### config.mk
export PLATFORM = asap7
export DESIGN_NAME = sopc_pio_out_arb
export DESIGN_NICKNAME = d
export VERILOG_FILES = /design/src/rtl/sopc_pio_out_arb.sv
export SDC_FILE = /design/constraint.sdc
export NUM_CORES = 1
export LEC_CHECK = 0
export BUFFER_PORTS_ARGS = -buffer_cell BUFx2_ASAP7_75t_R
export CORE_MARGIN = 1
export CORE_UTILIZATION = 35
export CORNER = TC
export DETAILED_ROUTE_END_ITERATION = 16
export PLACE_DENSITY = 0.7
export SYNTH_ARGS = -nofsm -noshare
export SYNTH_HDL_FRONTEND = slang
export SYNTH_SLANG_ARGS = --single-unit
### constraint.sdc
# times in ps, capacitances in fF
create_clock -name clk -period 400 [get_ports clk]
set_input_delay 60 -clock clk [delete_from_list [all_inputs] [get_ports clk]]
set_output_delay 60 -clock clk [all_outputs]
set_load 1 [all_outputs]
### src/rtl/sopc_pio_out_arb.sv
`default_nettype none
// ============================================================================
//  Module      : sopc_pio_out_arb
//  Description : Round-robin arbiter/sequencer sharing a 32-bit SOPC output
//                PIO between NREQ requesters. Each accepted WRITE/SET/CLEAR
//                (or timed PULSE) op becomes single-cycle Avalon-MM writes
//                to PIO offsets 0/4/5. A shadow copy of the PIO output is kept.
//                Optional macro PIO_ARB_PULSE_EN enables the PULSE op
//                (set, hold PULSE_CYCLES, clear); without it op 3 acts as SET.
//  Revision    : 1.0 - initial release
// ============================================================================
module sopc_pio_out_arb #(
  parameter int NREQ         = 4,
  parameter int PULSE_CYCLES = 16
) (
  input  logic                 clk,
  input  logic                 reset,
  input  logic [NREQ-1:0]      req_valid,
  input  logic [2*NREQ-1:0]    req_op,
  input  logic [32*NREQ-1:0]   req_data,
  output logic [NREQ-1:0]      req_ready,
  output logic [2:0]           avm_address,
  output logic                 avm_chipselect,
  output logic                 avm_write_n,
  output logic [31:0]          avm_writedata,
  output logic [31:0]          shadow,
  output logic                 busy
);

  localparam int GW = $clog2(NREQ);

  localparam logic [1:0] OP_WRITE = 2'd0;
  localparam logic [1:0] OP_SET   = 2'd1;
  localparam logic [1:0] OP_CLEAR = 2'd2;
  localparam logic [1:0] OP_PULSE = 2'd3;

  localparam logic [2:0] ADDR_DATA  = 3'd0;
  localparam logic [2:0] ADDR_SET   = 3'd4;
  localparam logic [2:0] ADDR_CLEAR = 3'd5;

  // Elaboration-time guard on the supported parameter range.
  if (NREQ < 2 || NREQ > 8 || PULSE_CYCLES < 1) begin : g_param_check
    $error("sopc_pio_out_arb: NREQ must be 2..8 and PULSE_CYCLES >= 1");
  end

`ifdef PIO_ARB_PULSE_EN
  typedef enum logic [1:0] {
    IDLE       = 2'd0,
    ISSUE      = 2'd1,
    PULSE_WAIT = 2'd2,
    PULSE_CLR  = 2'd3
  } state_t;
  localparam logic [15:0] PULSE_LOAD = 16'(PULSE_CYCLES - 1);
  logic [15:0] cnt;
`else
  typedef enum logic {
    IDLE  = 1'b0,
    ISSUE = 1'b1
  } state_t;
`endif

  state_t          state, state_nx;
  logic [GW-1:0]   last_grant;
  logic [GW-1:0]   grant_idx;
  logic [GW-1:0]   idx;
  logic            found;
  logic [1:0]      sel_op;
  logic [31:0]     sel_data;
  logic [1:0]      op_q;
  logic [31:0]     data_q;
  logic            accept;

  // Rotating-priority search starting just after the last granted requester.
  always_comb begin
    found     = 1'b0;
    grant_idx = '0;
    idx       = '0;
    for (int k = 1; k <= NREQ; k++) begin
      idx = GW'((int'(last_grant) + k) % NREQ);
      if (!found && req_valid[idx]) begin
        found     = 1'b1;
        grant_idx = idx;
      end
    end
  end

  // Mux out the winning requester's op and data.
  always_comb begin
    sel_op   = '0;
    sel_data = '0;
    for (int i = 0; i < NREQ; i++) begin
      if (grant_idx == GW'(i)) begin
        sel_op   = req_op[2*i +: 2];
        sel_data = req_data[32*i +: 32];
      end
    end
  end

  assign accept = (state == IDLE) && found;
  assign busy   = (state != IDLE);

  // Ready is a one-hot strobe to the winner while idle, forced low in reset.
  always_comb begin
    req_ready = '0;
    if (!reset && accept) begin
      req_ready[grant_idx] = 1'b1;
    end
  end

  // State register.
  always_ff @(posedge clk) begin
    if (reset) begin
      state <= IDLE;
    end else begin
      state <= state_nx;
    end
  end

  // Next-state and bus outputs; the bus is idle unless a write is issued.
  always_comb begin
    state_nx       = state;
    avm_chipselect = 1'b0;
    avm_write_n    = 1'b1;
    avm_address    = ADDR_DATA;
    avm_writedata  = 32'd0;
    case (state)
      IDLE: begin
        if (found) state_nx = ISSUE;
      end
      ISSUE: begin
        avm_chipselect = 1'b1;
        avm_write_n    = 1'b0;
        avm_writedata  = data_q;
        if (op_q == OP_WRITE)      avm_address = ADDR_DATA;
        else if (op_q == OP_CLEAR) avm_address = ADDR_CLEAR;
        else                       avm_address = ADDR_SET;
`ifdef PIO_ARB_PULSE_EN
        state_nx = (op_q == OP_PULSE) ? PULSE_WAIT : IDLE;
`else
        state_nx = IDLE;
`endif
      end
`ifdef PIO_ARB_PULSE_EN
      PULSE_WAIT: begin
        if (cnt == 16'd0) state_nx = PULSE_CLR;
      end
      PULSE_CLR: begin
        avm_chipselect = 1'b1;
        avm_write_n    = 1'b0;
        avm_address    = ADDR_CLEAR;
        avm_writedata  = data_q;
        state_nx       = IDLE;
      end
`endif
      default: state_nx = IDLE;
    endcase
  end

  // Capture the accepted op and track the PIO contents after each write.
  always_ff @(posedge clk) begin
    if (reset) begin
      last_grant <= GW'(NREQ - 1);
      op_q       <= OP_WRITE;
      data_q     <= 32'd0;
      shadow     <= 32'd0;
    end else begin
      if (accept) begin
        op_q       <= sel_op;
        data_q     <= sel_data;
        last_grant <= grant_idx;
      end
      if (state == ISSUE) begin
        case (op_q)
          OP_WRITE:         shadow <= data_q;
          OP_SET, OP_PULSE: shadow <= shadow | data_q;
          default:          shadow <= shadow & ~data_q;
        endcase
      end
`ifdef PIO_ARB_PULSE_EN
      if (state == PULSE_CLR) begin
        shadow <= shadow & ~data_q;
      end
`endif
    end
  end

`ifdef PIO_ARB_PULSE_EN
  // Hold-phase counter: loaded as the set write goes out, counts down to 0.
  always_ff @(posedge clk) begin
    if (reset) begin
      cnt <= 16'd0;
    end else if (state == ISSUE && state_nx == PULSE_WAIT) begin
      cnt <= PULSE_LOAD;
    end else if (state == PULSE_WAIT && cnt != 16'd0) begin
      cnt <= cnt - 16'd1;
    end
  end
`endif

endmodule
`default_nettype wire

# Word level (Yosys, flattened, before mapping)
# Cells that the tools add are included.
# Widths: inputs -> output; s select.
op_classes:
  addsub: 4
  n_lt_le_gt_ge: 6
  n_eq_ne: 6
  reduce_logical: 13
  bitwise_logic: 4
  mux: 36
op_table:
  columns: ["operator", "count"]
  rows:
  - ["$mux 32", 5]
  - ["$pmux 32 s2", 1]
  - ["$and 32x32->32", 1]
  - ["$not 32->32", 1]
  - ["$or 32x32->32", 1]
  - ["$mux 2", 8]
  - ["$lt 2x3->1 const B", 5]
  - ["$mux 1", 13]
  - ["$bmux 1 s2", 4]
  - ["$eq 2x2->1 const B", 4]
  - ["$logic_and 1x1->1", 6]
  - ["$mux 3", 2]
  - ["$add 2x1->2 const B", 2]
  - ["$add 2x2->2 const B", 2]
  - ["$eq 2x1->1 const B", 2]
  - ["$logic_not 1->1", 4]
  - ["$logic_not 2->1", 2]
  - ["$mux 4", 1]
  - ["$demux 1 s2", 1]
  - ["$ge 2x1->1 const B", 1]
  - ["$pmux 1 s2", 1]
  - ["$reduce_or 2->1", 1]
  - ["$not 1->1", 1]
word_totals:
  wordCells: 74
  regBits: 69

# Logic depth before layout (Yosys ltp)
# Gate-level depths: netlist (run 1).
logic_depth:
  word_depth: 18
  ltp_mapped: 8
  depth_no_buf: 5

# Worst setup path after synthesis (run 1)
# No wires, ideal clock.
synth_timing:
  kind: "input-to-output"
  from: "input port req_valid[3]"
  to: "output port req_ready[0]"
  n_path_buf: 3
  required_ps: 340.0
  cell_stages: 7
  arrival_time_ps: 225.7
  setup_slack_ps: 114.3
  cell_sequence: "BUFx3 NOR2x1 AO21x1 BUFx3 BUFx3 NOR2x1 AND2x2"
synth_via:
  elab_chain_cells: 17
  elab_cells_between_ends: 30
  classes_between: "2 x order compare; 19 x mux; 9 x reduce/logical"
synth_lines:
  columns: ["item", "line", "text"]
  rows:
  - ["from (decl)", "18", "input logic [NREQ-1:0] req_valid,"]
  - ["$bmux 1 s2", "80", "if (!found && req_valid[idx]) begin"]
  - ["$mux 1 (implied by the code)", "80", null]
  - ["$mux 1", "80", null]
  - ["$logic_not 1->1", "80", null]
  - ["$logic_and 1x1->1", "80", null]
  - ["$mux 1", "80", null]
  - ["$logic_not 1->1", "80", null]
  - ["$logic_and 1x1->1", "80", null]
  - ["$mux 1", "80", null]
  - ["$logic_not 1->1", "80", null]
  - ["$logic_and 1x1->1", "80", null]
  - ["$mux 2", "80", null]
  - ["$lt 2x3->1 (implied by the code) / $ge 2x1->1 (equally long branches)", "106", "req_ready[grant_idx] = 1'b1;"]
  - ["$logic_and 1x1->1 (implied by the code)", "106", null]
  - ["$mux 1 (implied by the code)", "106", null]
  - ["$demux 1 s2", "106", null]
  - ["$mux 4 *", "105", "if (!reset && accept) begin"]
  - ["to (decl)", "21", "output logic [NREQ-1:0] req_ready,"]
# Mark *: on every way between the ends. The rest lies on a longest branch, timed or not. The select of a mux whose other input is x is not followed.

# Worst setup path after layout (run 1)
layout_timing:
  from: "register last_grant[1]"
  to: "output port req_ready[3]"
layout_via:
  elab_chain_cells: 18
  elab_cells_between_ends: 34
  classes_between: "4 x add/sub; 2 x order compare; 19 x mux; 9 x reduce/logical"
layout_lines:
  columns: ["item", "line", "text"]
  rows:
  - ["from (decl)", "63", "logic [GW-1:0] last_grant;"]
  - ["from (signal assigned)", "162", "last_grant <= GW'(NREQ - 1);"]
  - ["from (signal assigned)", "170", "last_grant <= grant_idx;"]
  - ["$add 2x1->2", "79", "idx = GW'((int'(last_grant) + k) % NREQ);"]
  - ["$bmux 1 s2", "80", null]
  - ["$mux 1 (implied by the code)", "80", null]
  - ["$mux 1", "80", null]
  - ["$logic_not 1->1", "80", null]
  - ["$logic_and 1x1->1", "80", null]
  - ["$mux 1", "80", null]
  - ["$logic_not 1->1", "80", null]
  - ["(+2 left out)", null, null]
  - ["$logic_not 1->1", "80", null]
  - ["$logic_and 1x1->1", "80", null]
  - ["$mux 2", "80", null]
  - ["$lt 2x3->1 (implied by the code) / $ge 2x1->1 (equally long branches)", "106", null]
  - ["$logic_and 1x1->1 (implied by the code)", "106", null]
  - ["$mux 1 (implied by the code)", "106", null]
  - ["$demux 1 s2", "106", null]
  - ["$mux 4 *", "105", null]
# Marked as above.

==> flow_metrics.tcl, run 1 <==
set metrics [dict create \
    outcome "finished clean" \
    dpl_cell_area_sq_um 82.64 \
    crit_type "register to output port" \
    clock_sinks 69 \
    cp.required_ps 340 \
    highest_layer "M5" \
    fill_cells 973 \
    initial_core_util 0.3547 \
    maxCapViolCount 0 \
    finalClockSkew_ps 4.191 \
    cp_slowest_cell "DFFHQNx1" \
    period_minus_slack_ps 376.9 \
    die_area_sq_um 253.3 \
    p_total_mw 0.6420 \
    drive_above_1_share 0.5203 \
    num_rows 51 \
    relSlewSlack 0.4192 \
    drc 0 \
    clkTransAtPathRegs_ps 23 \
    hold_class "input port to register" \
    synthTopCellsByArea "DFFHQNx1, OA31x2, AND3x1" \
    via_per_inst 7.112 \
    multi_input_area_sq_um 41.22 \
    io_buffers 214 \
    period_share 0.9423 \
    die_w_um 15.92 \
    core_area_sq_um 191.1 \
    gp_congestion 0.5553 \
    final_cells 792 \
    grt_max_degree 48 \
    crit_arrival_ps 317 \
    fp.dieH_um 15.92 \
    seq_area_sq_um 20.15 \
    route.m3.wl_um 759 \
    wl_m4_um 175 \
    syn2layout_area_growth_pct 24.61 \
    hold_buffers 0 \
    gr-total-overflow 0 \
    cpPeakStageDelay_ps 84 \
    drv_slew 0 \
    rsz0062_at_grt "false" \
    drt_pass1_iterations 5 \
    fin_area_sq_um 84.46 \
    clockBufferDepth 2 \
    irDropWorstVdd_mv 1.640 \
    insertion_delay_ps 64 \
    wl_per_cell_um 2.304 \
    cts_buffers 9 \
    ys_ff_latch 69 \
    synth_cells 502 \
    nNetsFinal 827 \
    grt_pass1_vias 5241 \
    cts_tree "built" \
    crit_path_start_kind "register" \
    diodes 0 \
    cp-end-kind "output port" \
    tns_ps 0 \
    syn_nets 644 \
    yosys_warnings 1 \
    layout_common_cells "BUFx2, AND3x1, DFFHQNx1, INVx1, AOI21x1" \
    synth_area_leader_cell "DFFHQNx1" \
    final_antenna_net_count 0 \
    via_count 5633 \
    fmax_mhz 2653 \
    grtUsageTotal 0.08567 \
    setup_viol 0 \
    final_common_cell "BUFx2" \
    worstPathCellList "INVx1 > AO21x1 > OA211x2 > AND2x2 > BUFx2" \
    synth_top_area_frac 0.2968 \
    ys_types 30 \
    drtIter0Drc 158 \
    synth-seq-area-share 0.2968 \
    m2Wirelength_um 695 \
    grt_pass1_wl_mm 2.668 \
    cts_root_buffer "BUFx4" \
    avgSynthCellArea_sq_um 0.1350 \
    cts_setup_buffers 0 \
    drt_wl_total_mm 1.825 \
    dp.cells 776 \
    hold_viol 0 \
    ioPinCount 216 \
    worst-path-buf-inv 2 \
    finish.utilization 0.4420 \
    netlist_area_sq_um 67.78 \
    p_leak_nw 68.37 \
    htreeDepth 3 \
    critPathMaxFanout 15 \
    dp_hpwl_mm 1.447 \
    ctsResizeCount 0 \
    tightest_slew_ps 185.9 \
    p_per_area_nw_per_um2 7602 \
    crit_family "compound AO/OA/AOI/OAI gates" \
]
where the power goes:
part           switching [mW]  total, mW  internal [mW]
Sequential             0.0275      0.261          0.233
Combinational           0.106      0.229          0.123
Clock                  0.0743      0.153         0.0784
final timing paths:
| path | slack, ps | endpoint | cells past startpoint | start |
|---|---|---|---|---|
| hold / removal | 30 | op_q[1] | 3 | req_op[3] |
| setup reg to reg | 81 | data_q[29] | 5 | last_grant[0] |
| hold reg to reg | 75 | shadow[18] | 2 | shadow[18] |
| setup / recovery | 23 | req_ready[3] | 5 | last_grant[1] |
synth_stat cells:
cell      number
NOR3x1         1
BUFx3          8
NAND2x2        1
NAND2x1       33
INVx1         38
OA21x2         2
BUFx4f         1
NOR2x1        36
OR3x1          3
AOI21x1       37
AND3x1        70
XNOR2x2       32
BUFx2         34
AND2x2         8
TIELOx1        1
AO221x1       34
BUFx5          1
OR3x2          1
BUFx12f        1
AO21x1         7
OA31x2        34
AOI211x1       1
NOR2x2         1
OA211x2       34
AOI221x1       1
OAI21x1        3
INVx2          1
OR2x2          2
DFFHQNx1      69
BUFx6f         7
cells by family after synthesis:
logic type	count (synthesis)	synth area share
buffers and inverters	91	0.09464
AO/OA/AOI/OAI	153	0.3278
XOR/XNOR	32	0.07572
other	1	0.0006453
AND/OR/NAND/NOR	156	0.2043
flip-flops	69	0.2968
state kept, by name, summed over array words and instances, names as in the netlist:
register,cells
busy,1
data_q,32
last_grant,2
op_q,2
shadow,32
through the flow:
stage / hold WS (ps) / setup slack (ps)
detailed placement: 75.86 / 74.86
finish: 30.26 / 23.08
global route: 26.52 / 9.592
CTS: 28.42 / 21.66
floorplan: 77.56 / 114.3
global placement: 75.57 / 76.05
worst reg2reg max path: stages, from the launching register on:
cell	delay [ps]
DFFHQNx1	93
NAND2x2	30
OA211x2	34
OA21x2	71
AND3x1	51
OA31x2	29
layer usage:
metal  global-route usage  vias to the layer above
M1                      -                     2149
M2                 0.1872                     2906
M3                 0.1508                      405
M4                0.03108                      173
M5                0.05570                        0
M6                      0                        0
M7                      0                        -
final cells by class:
cell class	count	share of cell area
Multi-Input combinational cell	341	0.4880
Clock buffer	14	0.01985
Timing Repair Buffer	224	0.1958
Clock inverter	2	0.001726
Inverter	39	0.02037
Tap cell	102	0.03521
Sequential cell	69	0.2386
Tie cell	1	0.0005179
(Power assumes the default switching activity.)
==> run 2, diff against run 1 <==
--- a/config.mk
+++ b/config.mk
@@ -5,12 +5,13 @@
 export SDC_FILE = /design/constraint.sdc
 export NUM_CORES = 1
 export LEC_CHECK = 0
+export ABC_AREA = 1
 export BUFFER_PORTS_ARGS = -buffer_cell BUFx2_ASAP7_75t_R
 export CORE_MARGIN = 1
 export CORE_UTILIZATION = 35
 export CORNER = TC
 export DETAILED_ROUTE_END_ITERATION = 16
-export PLACE_DENSITY = 0.7
+export PLACE_DENSITY = 0.68
 export SYNTH_ARGS = -nofsm -noshare
 export SYNTH_HDL_FRONTEND = slang
 export SYNTH_SLANG_ARGS = --single-unit
==> run 2 against run 1 <==
Effect of this change: the run now ends with negative setup slack unresolved; cell area increased by 29%; via count increased by 27%; clock skew increased by 0.22 ps; combinational power increased to 7.2 times the previous value; flip-flop and latch count unchanged; largest cell class unchanged; non-clock buffer count increased by 48; routed wire length increased by 30%; highest routed layer unchanged; setup slack got worse by 40 ps.
==> flow_metrics.tcl, run 2 <==
set metrics [dict create \
    crit_arrival_ps 357 \
    ys_ff_latch 69 \
    fin_ws_ps -17.25 \
    synth_top_area_frac 0.2370 \
    clkTransAtPathRegs_ps 26 \
    htreeDepth 3 \
    grtUsageTotal 0.09095 \
    reg_top3 "data_q (32), shadow (32)" \
    cts_tree "built" \
    hold_class "input port to register" \
    synth_area_leader_cell "DFFHQNx1" \
    crit_path_start_kind "register" \
    timing.rr.start "last_grant[0]" \
    m2Wirelength_um 924 \
    hold_buffers 0 \
    gp_congestion 0.5479 \
    maxCapViolCount 0 \
    ff2ff_path_depth 12 \
    ys_types 27 \
    gr-total-overflow 0 \
    drive_above_1_share 0.4148 \
    synth-seq-area-share 0.2370 \
    dpl_cell_area_sq_um 101.4 \
    diodes 0 \
    tightest_slew_ps 137.3 \
    die_area_sq_um 308.9 \
    p_leak_nw 89.64 \
    setup_viol 4 \
    final_antenna_net_count 0 \
    fill_cells 1266 \
    period_share 1.043 \
    fmax_mhz 2397 \
    irDropWorstVdd_mv 9.035 \
    ioPinCount 216 \
    period_minus_slack_ps 417.2 \
    core_area_sq_um 238.5 \
    final_cells 1088 \
    initial_core_util 0.3560 \
    fin_area_sq_um 109.0 \
    drtIter0Drc 97 \
    cts_root_buffer "BUFx4" \
    die_w_um 17.58 \
    synth_cells 742 \
    min_from "req_data[62]" \
    nNetsFinal 1111 \
    hold_viol 0 \
    p_per_area_nw_per_um2 20350 \
    cp-end-kind "output port" \
    holdPathStages 3 \
    syn_nets 884 \
    outcome "finished, violations left" \
    finalClockSkew_ps 4.413 \
    route.m3.wl_mm 1.075 \
    via_per_inst 6.587 \
    cp.required_ps 340 \
    netlist_area_sq_um 84.91 \
    fp.dieH_um 17.58 \
    ys.flop_type "DFFHQNx1" \
    crit_type "register to output port" \
    rsz0062_at_grt "true" \
    relSlewSlack 0.5709 \
    drt_pass1_iterations 3 \
    layout_common_cells "BUFx2, INVx1, NOR2x1, DFFHQNx1" \
    wl_per_cell_um 2.188 \
    violations "negative setup slack" \
    dp_hpwl_mm 1.858 \
    async_flop_share 0 \
    place_ws_ps 20.03 \
    drt_wl_total_mm 2.381 \
    grt_pass1_wl_mm 3.483 \
    clockBufferDepth 2 \
    syn2layout_area_growth_pct 28.33 \
    grt_pass1_vias 6916 \
    synth_common_cells "INVx1, NOR2x1, DFFHQNx1" \
    yosys_warnings 1 \
    drv_slew 0 \
    wl_m4_um 229 \
    insertion_delay_ps 64 \
    clock_sinks 69 \
    avgSynthCellArea_sq_um 0.1144 \
    io_buffers 214 \
    via_count 7167 \
    cts_buffers 9 \
    grt_max_degree 51 \
    critPathMaxFanout 7 \
    final_common_cell "BUFx2" \
    dp.cells 1041 \
    cp-startpoint "last_grant[0]" \
    synthTopCellsByArea "DFFHQNx1, NOR3x1, NAND3x1" \
    drc 0 \
    yosysMostFrequentCell "INVx1" \
    num_rows 57 \
]
## run 2: cell families after synthesis
kind of cell	count (synthesis)	share of synthesized area
AOI/OAI and AO/OA	195	0.2500
xor gates and xnor gates	2	0.003949
buffers and inverters	195	0.1374
DFF	69	0.2370
other	1	0.0005151
and+or+nand+nor	280	0.3712
## run 2: timing repair
action | in CTS | in global routing
setup endpoints to repair | 4 | 36
resized for setup | 14 | 24
setup buffers | 24 | 6
pin swaps | 17 | 17
gates cloned | 1 | 0
## run 2: worst paths after layout
| check | endpoint | slack (ps) |
|---|---|---|
| min | data_q[30] | 16 |
| min reg2reg | op_q[1] | 67 |
| max | req_ready[3] | -17 |
| max reg2reg | data_q[18] | 8 |
## run 2: through the flow
stage | setup TNS (ps) | utilization | power, mW | hold WS (ps)
after global placement | 0 | 0.4253 | 1.835 | 66.45
after floorplan | 0 | - | 1.677 | 64.43
final | -58.47 | 0.4569 | 2.217 | 15.77
after global routing | -129.8 | 0.4569 | 2.303 | 11.58
after detailed placement | 0 | 0.4253 | 1.844 | 66.87
after CTS | -50.24 | 0.4462 | 2.118 | 14.62
## run 2: worst max-delay path, stage by stage (launching register included)
cell and delay (ps):
DFFHQNx1 65, BUFx6f 31, BUFx6f 21, XNOR2x1 29, NAND2x1 24, NAND2x1 17
NOR2x1 20, NAND2x1 16, NAND2x2 20, AND3x1 30, BUFx3 20
## run 2: power breakdown
group | switching, mW | internal [mW]
registers | 0.0599 | 0.313
clock network | 0.0774 | 0.112
logic | 0.998 | 0.657
total | 1.14 | 1.08
## run 2: cell type report
cell class              instances  area [sq um]  area share
clock buffers                  16         2.318     0.02127
inverters                     139         6.182     0.05673
multi-input cells             477         54.63      0.5013
flip-flops and latches         69         20.14      0.1848
well taps                     114         3.324     0.03051
tie cells                       1       0.04374   0.0004014
repair buffers                272         22.34      0.2050
## run 2: routing by layer
metal | GRT usage | share of wire | up-vias
M1 | - | - | 2860
M2 | 0.2061 | 0.39 | 3708
M3 | 0.1742 | 0.45 | 447
M4 | 0.02951 | 0.096 | 152
M5 | 0.03625 | 0.064 | 0
M6 | 0 | 0 | 0
M7 | 0 | 0 | -
==> run 3, diff against run 2 <==
--- a/config.mk
+++ b/config.mk
@@ -7,6 +7,7 @@
 export LEC_CHECK = 0
 export ABC_AREA = 1
 export BUFFER_PORTS_ARGS = -buffer_cell BUFx2_ASAP7_75t_R
+export CORE_ASPECT_RATIO = 1.4
 export CORE_MARGIN = 1
 export CORE_UTILIZATION = 35
 export CORNER = TC
==> constraint.sdc (replaced) <==
# times in ps, capacitances in fF
create_clock -name clk -period 420 [get_ports clk]
set_input_delay 63 -clock clk [delete_from_list [all_inputs] [get_ports clk]]
set_output_delay 63 -clock clk [all_outputs]
set_load 1 [all_outputs]
==> run 3 against run 2 <==
Effect of this change: register-to-register slack improved by 24 ps; die area rose by 0.30%; clock skew rose by 0.44 ps; the flow now finishes without violations.
==> flow_metrics.tcl, run 3 (same netlist as run 2, synthesis figures left out) <==
set metrics [dict create \
    crit_top_cell "NAND2x1" \
    p_leak_nw 84.50 \
    crit_family "simple AND/OR/NAND/NOR gates" \
    worst-path-buf-inv 2 \
    final_antenna_net_count 0 \
    via_count 6976 \
    timing.rr.start "last_grant[1]" \
    fill_cells 1289 \
    ioPinCount 216 \
    die_w_um 15.16 \
    wl_m4_um 195 \
    hold_slack_ps 19.40 \
    critPathMaxFanout 6 \
    clockBufferDepth 2 \
    m2Wirelength_um 825 \
    cp-end-kind "output port" \
    nNetsFinal 1093 \
    cp.required_ps 357 \
    min_from "req_data[26]" \
    drv_slew 0 \
    layout_common_cells "BUFx2, INVx1, NOR2x1, DFFHQNx1" \
    r2r-end "data_q[22]" \
    min_to "data_q[26]" \
    insertion_delay_ps 65 \
    finish.utilization 0.4460 \
    multi_input_area_sq_um 53.76 \
    drt_pass1_iterations 4 \
    grt_max_degree 67 \
    core_area_sq_um 237.4 \
    hold_viol 0 \
    dp_hpwl_mm 1.850 \
    wl_per_cell_um 2.081 \
    drive_above_1_share 0.3975 \
    seq_area_sq_um 20.15 \
    ff2ff_path_depth 12 \
    tightest_slew_ps 232.2 \
    initial_core_util 0.3577 \
    period_share 0.9828 \
    grtUsageTotal 0.08756 \
    dp.cells 1056 \
    period_minus_slack_ps 412.8 \
    holdPathStages 3 \
    grt_pass1_vias 6705 \
    via_per_inst 6.400 \
    diodes 0 \
    syn2layout_area_growth_pct 24.69 \
    maxCapViolCount 0 \
    cp_slowest_cell "DFFHQNx2" \
    io_buffers 214 \
    crit_arrival_ps 350 \
    fmax_mhz 2423 \
    cts_buffers 9 \
    clock_sinks 69 \
    relSlewSlack 0.2745 \
    cp.depth 9 \
    num_rows 67 \
    cts_tree "built" \
    drc 0 \
    irDropWorstVdd_mv 7.232 \
    p_per_area_nw_per_um2 18210 \
    htreeDepth 3 \
    gp_congestion 0.5734 \
    cts_root_buffer "BUFx4" \
    route.m3.wl_mm 1.066 \
    drt_wl_total_mm 2.268 \
    final_cells 1090 \
    crit_path_start_kind "register" \
    gr-total-overflow 0 \
    p_total_mw 1.928 \
    cpPeakStageDelay_ps 77 \
    final_common_cell "BUFx2" \
    grt_pass1_wl_mm 3.365 \
    clkTransAtPathRegs_ps 24 \
    rrSetupSlack_ps 31 \
    fp.dieH_um 20.43 \
    outcome "finished clean" \
    reg_top3 "data_q (32), shadow (32)" \
    setup_viol 0 \
    tns_ps 0 \
    finalClockSkew_ps 4.857 \
    worstPathCellList "BUFx3 > XNOR2x1 > NAND2x1 > NAND2x1 > NOR2x1 > NAND2x1 > NAND2x2 > AND3x1 > BUFx3" \
    hold_class "input port to register" \
    drtIter0Drc 124 \
    crit_type "register to output port" \
    die_area_sq_um 309.8 \
]
run 3: changes by cell type in the layout (fill, tap and decap cells not counted), sizes merged:
cell | previous run | this run
BUF | 288 | 270
run 3: repair_timing:
action                                  CTS  global route
pin swaps                                 3            13
hold buffers                              0             0
resized for setup                         3            16
endpoints found under the setup margin    4             4
setup buffers                             6            12
run 3: layer usage:
layer | GRT usage | part of all wire
M2 | 0.1807 | 0.36
M6 | 0 | 0
M4 | 0.03010 | 0.086
M7 | 0 | 0
M3 | 0.1754 | 0.47
M5 | 0.04189 | 0.079
run 3: how the worst max path moves through the flow:
stage	from	to	slack, ps
floorplan	last_grant[0]	req_ready[1]	58
global placement	last_grant[1]	data_q[11]	29
detailed placement	last_grant[0]	data_q[0]	25
CTS	last_grant[0]	req_ready[3]	1
global route	last_grant[0]	req_ready[3]	-7
finish	last_grant[1]	req_ready[2]	7
run 3: area by class of cell:
type                       instances  share of cell area
multi-input combinational        477              0.5077
sequential                        69              0.1903
timing repair buffer             254              0.1893
inverter                         139             0.05852
tap                              134             0.03690
clock buffer                      16             0.01680
tie                                1           0.0004131
run 3: metrics by stage:
step,setup WS (ps),cell area [sq um]
2_1_floorplan,58.27,84.91
3_3_place_gp,29.42,101.5
3_5_place_dp,25.27,101.5
4_1_cts,1.213,103.9
5_1_grt,-7.447,105.9
6_report,7.233,105.9
run 3: tightest hold or removal path: stages:
cell,delay (ps)
BUFx2,16
AOI21x1,11
AOI21x1,10
run 3: report_power, final:
group / leakage [nW] / switching, mW / internal (mW)
logic: 66.8 / 0.879 / 0.550
clock network: 2.17 / 0.0695 / 0.0738
registers: 15.6 / 0.0573 / 0.298
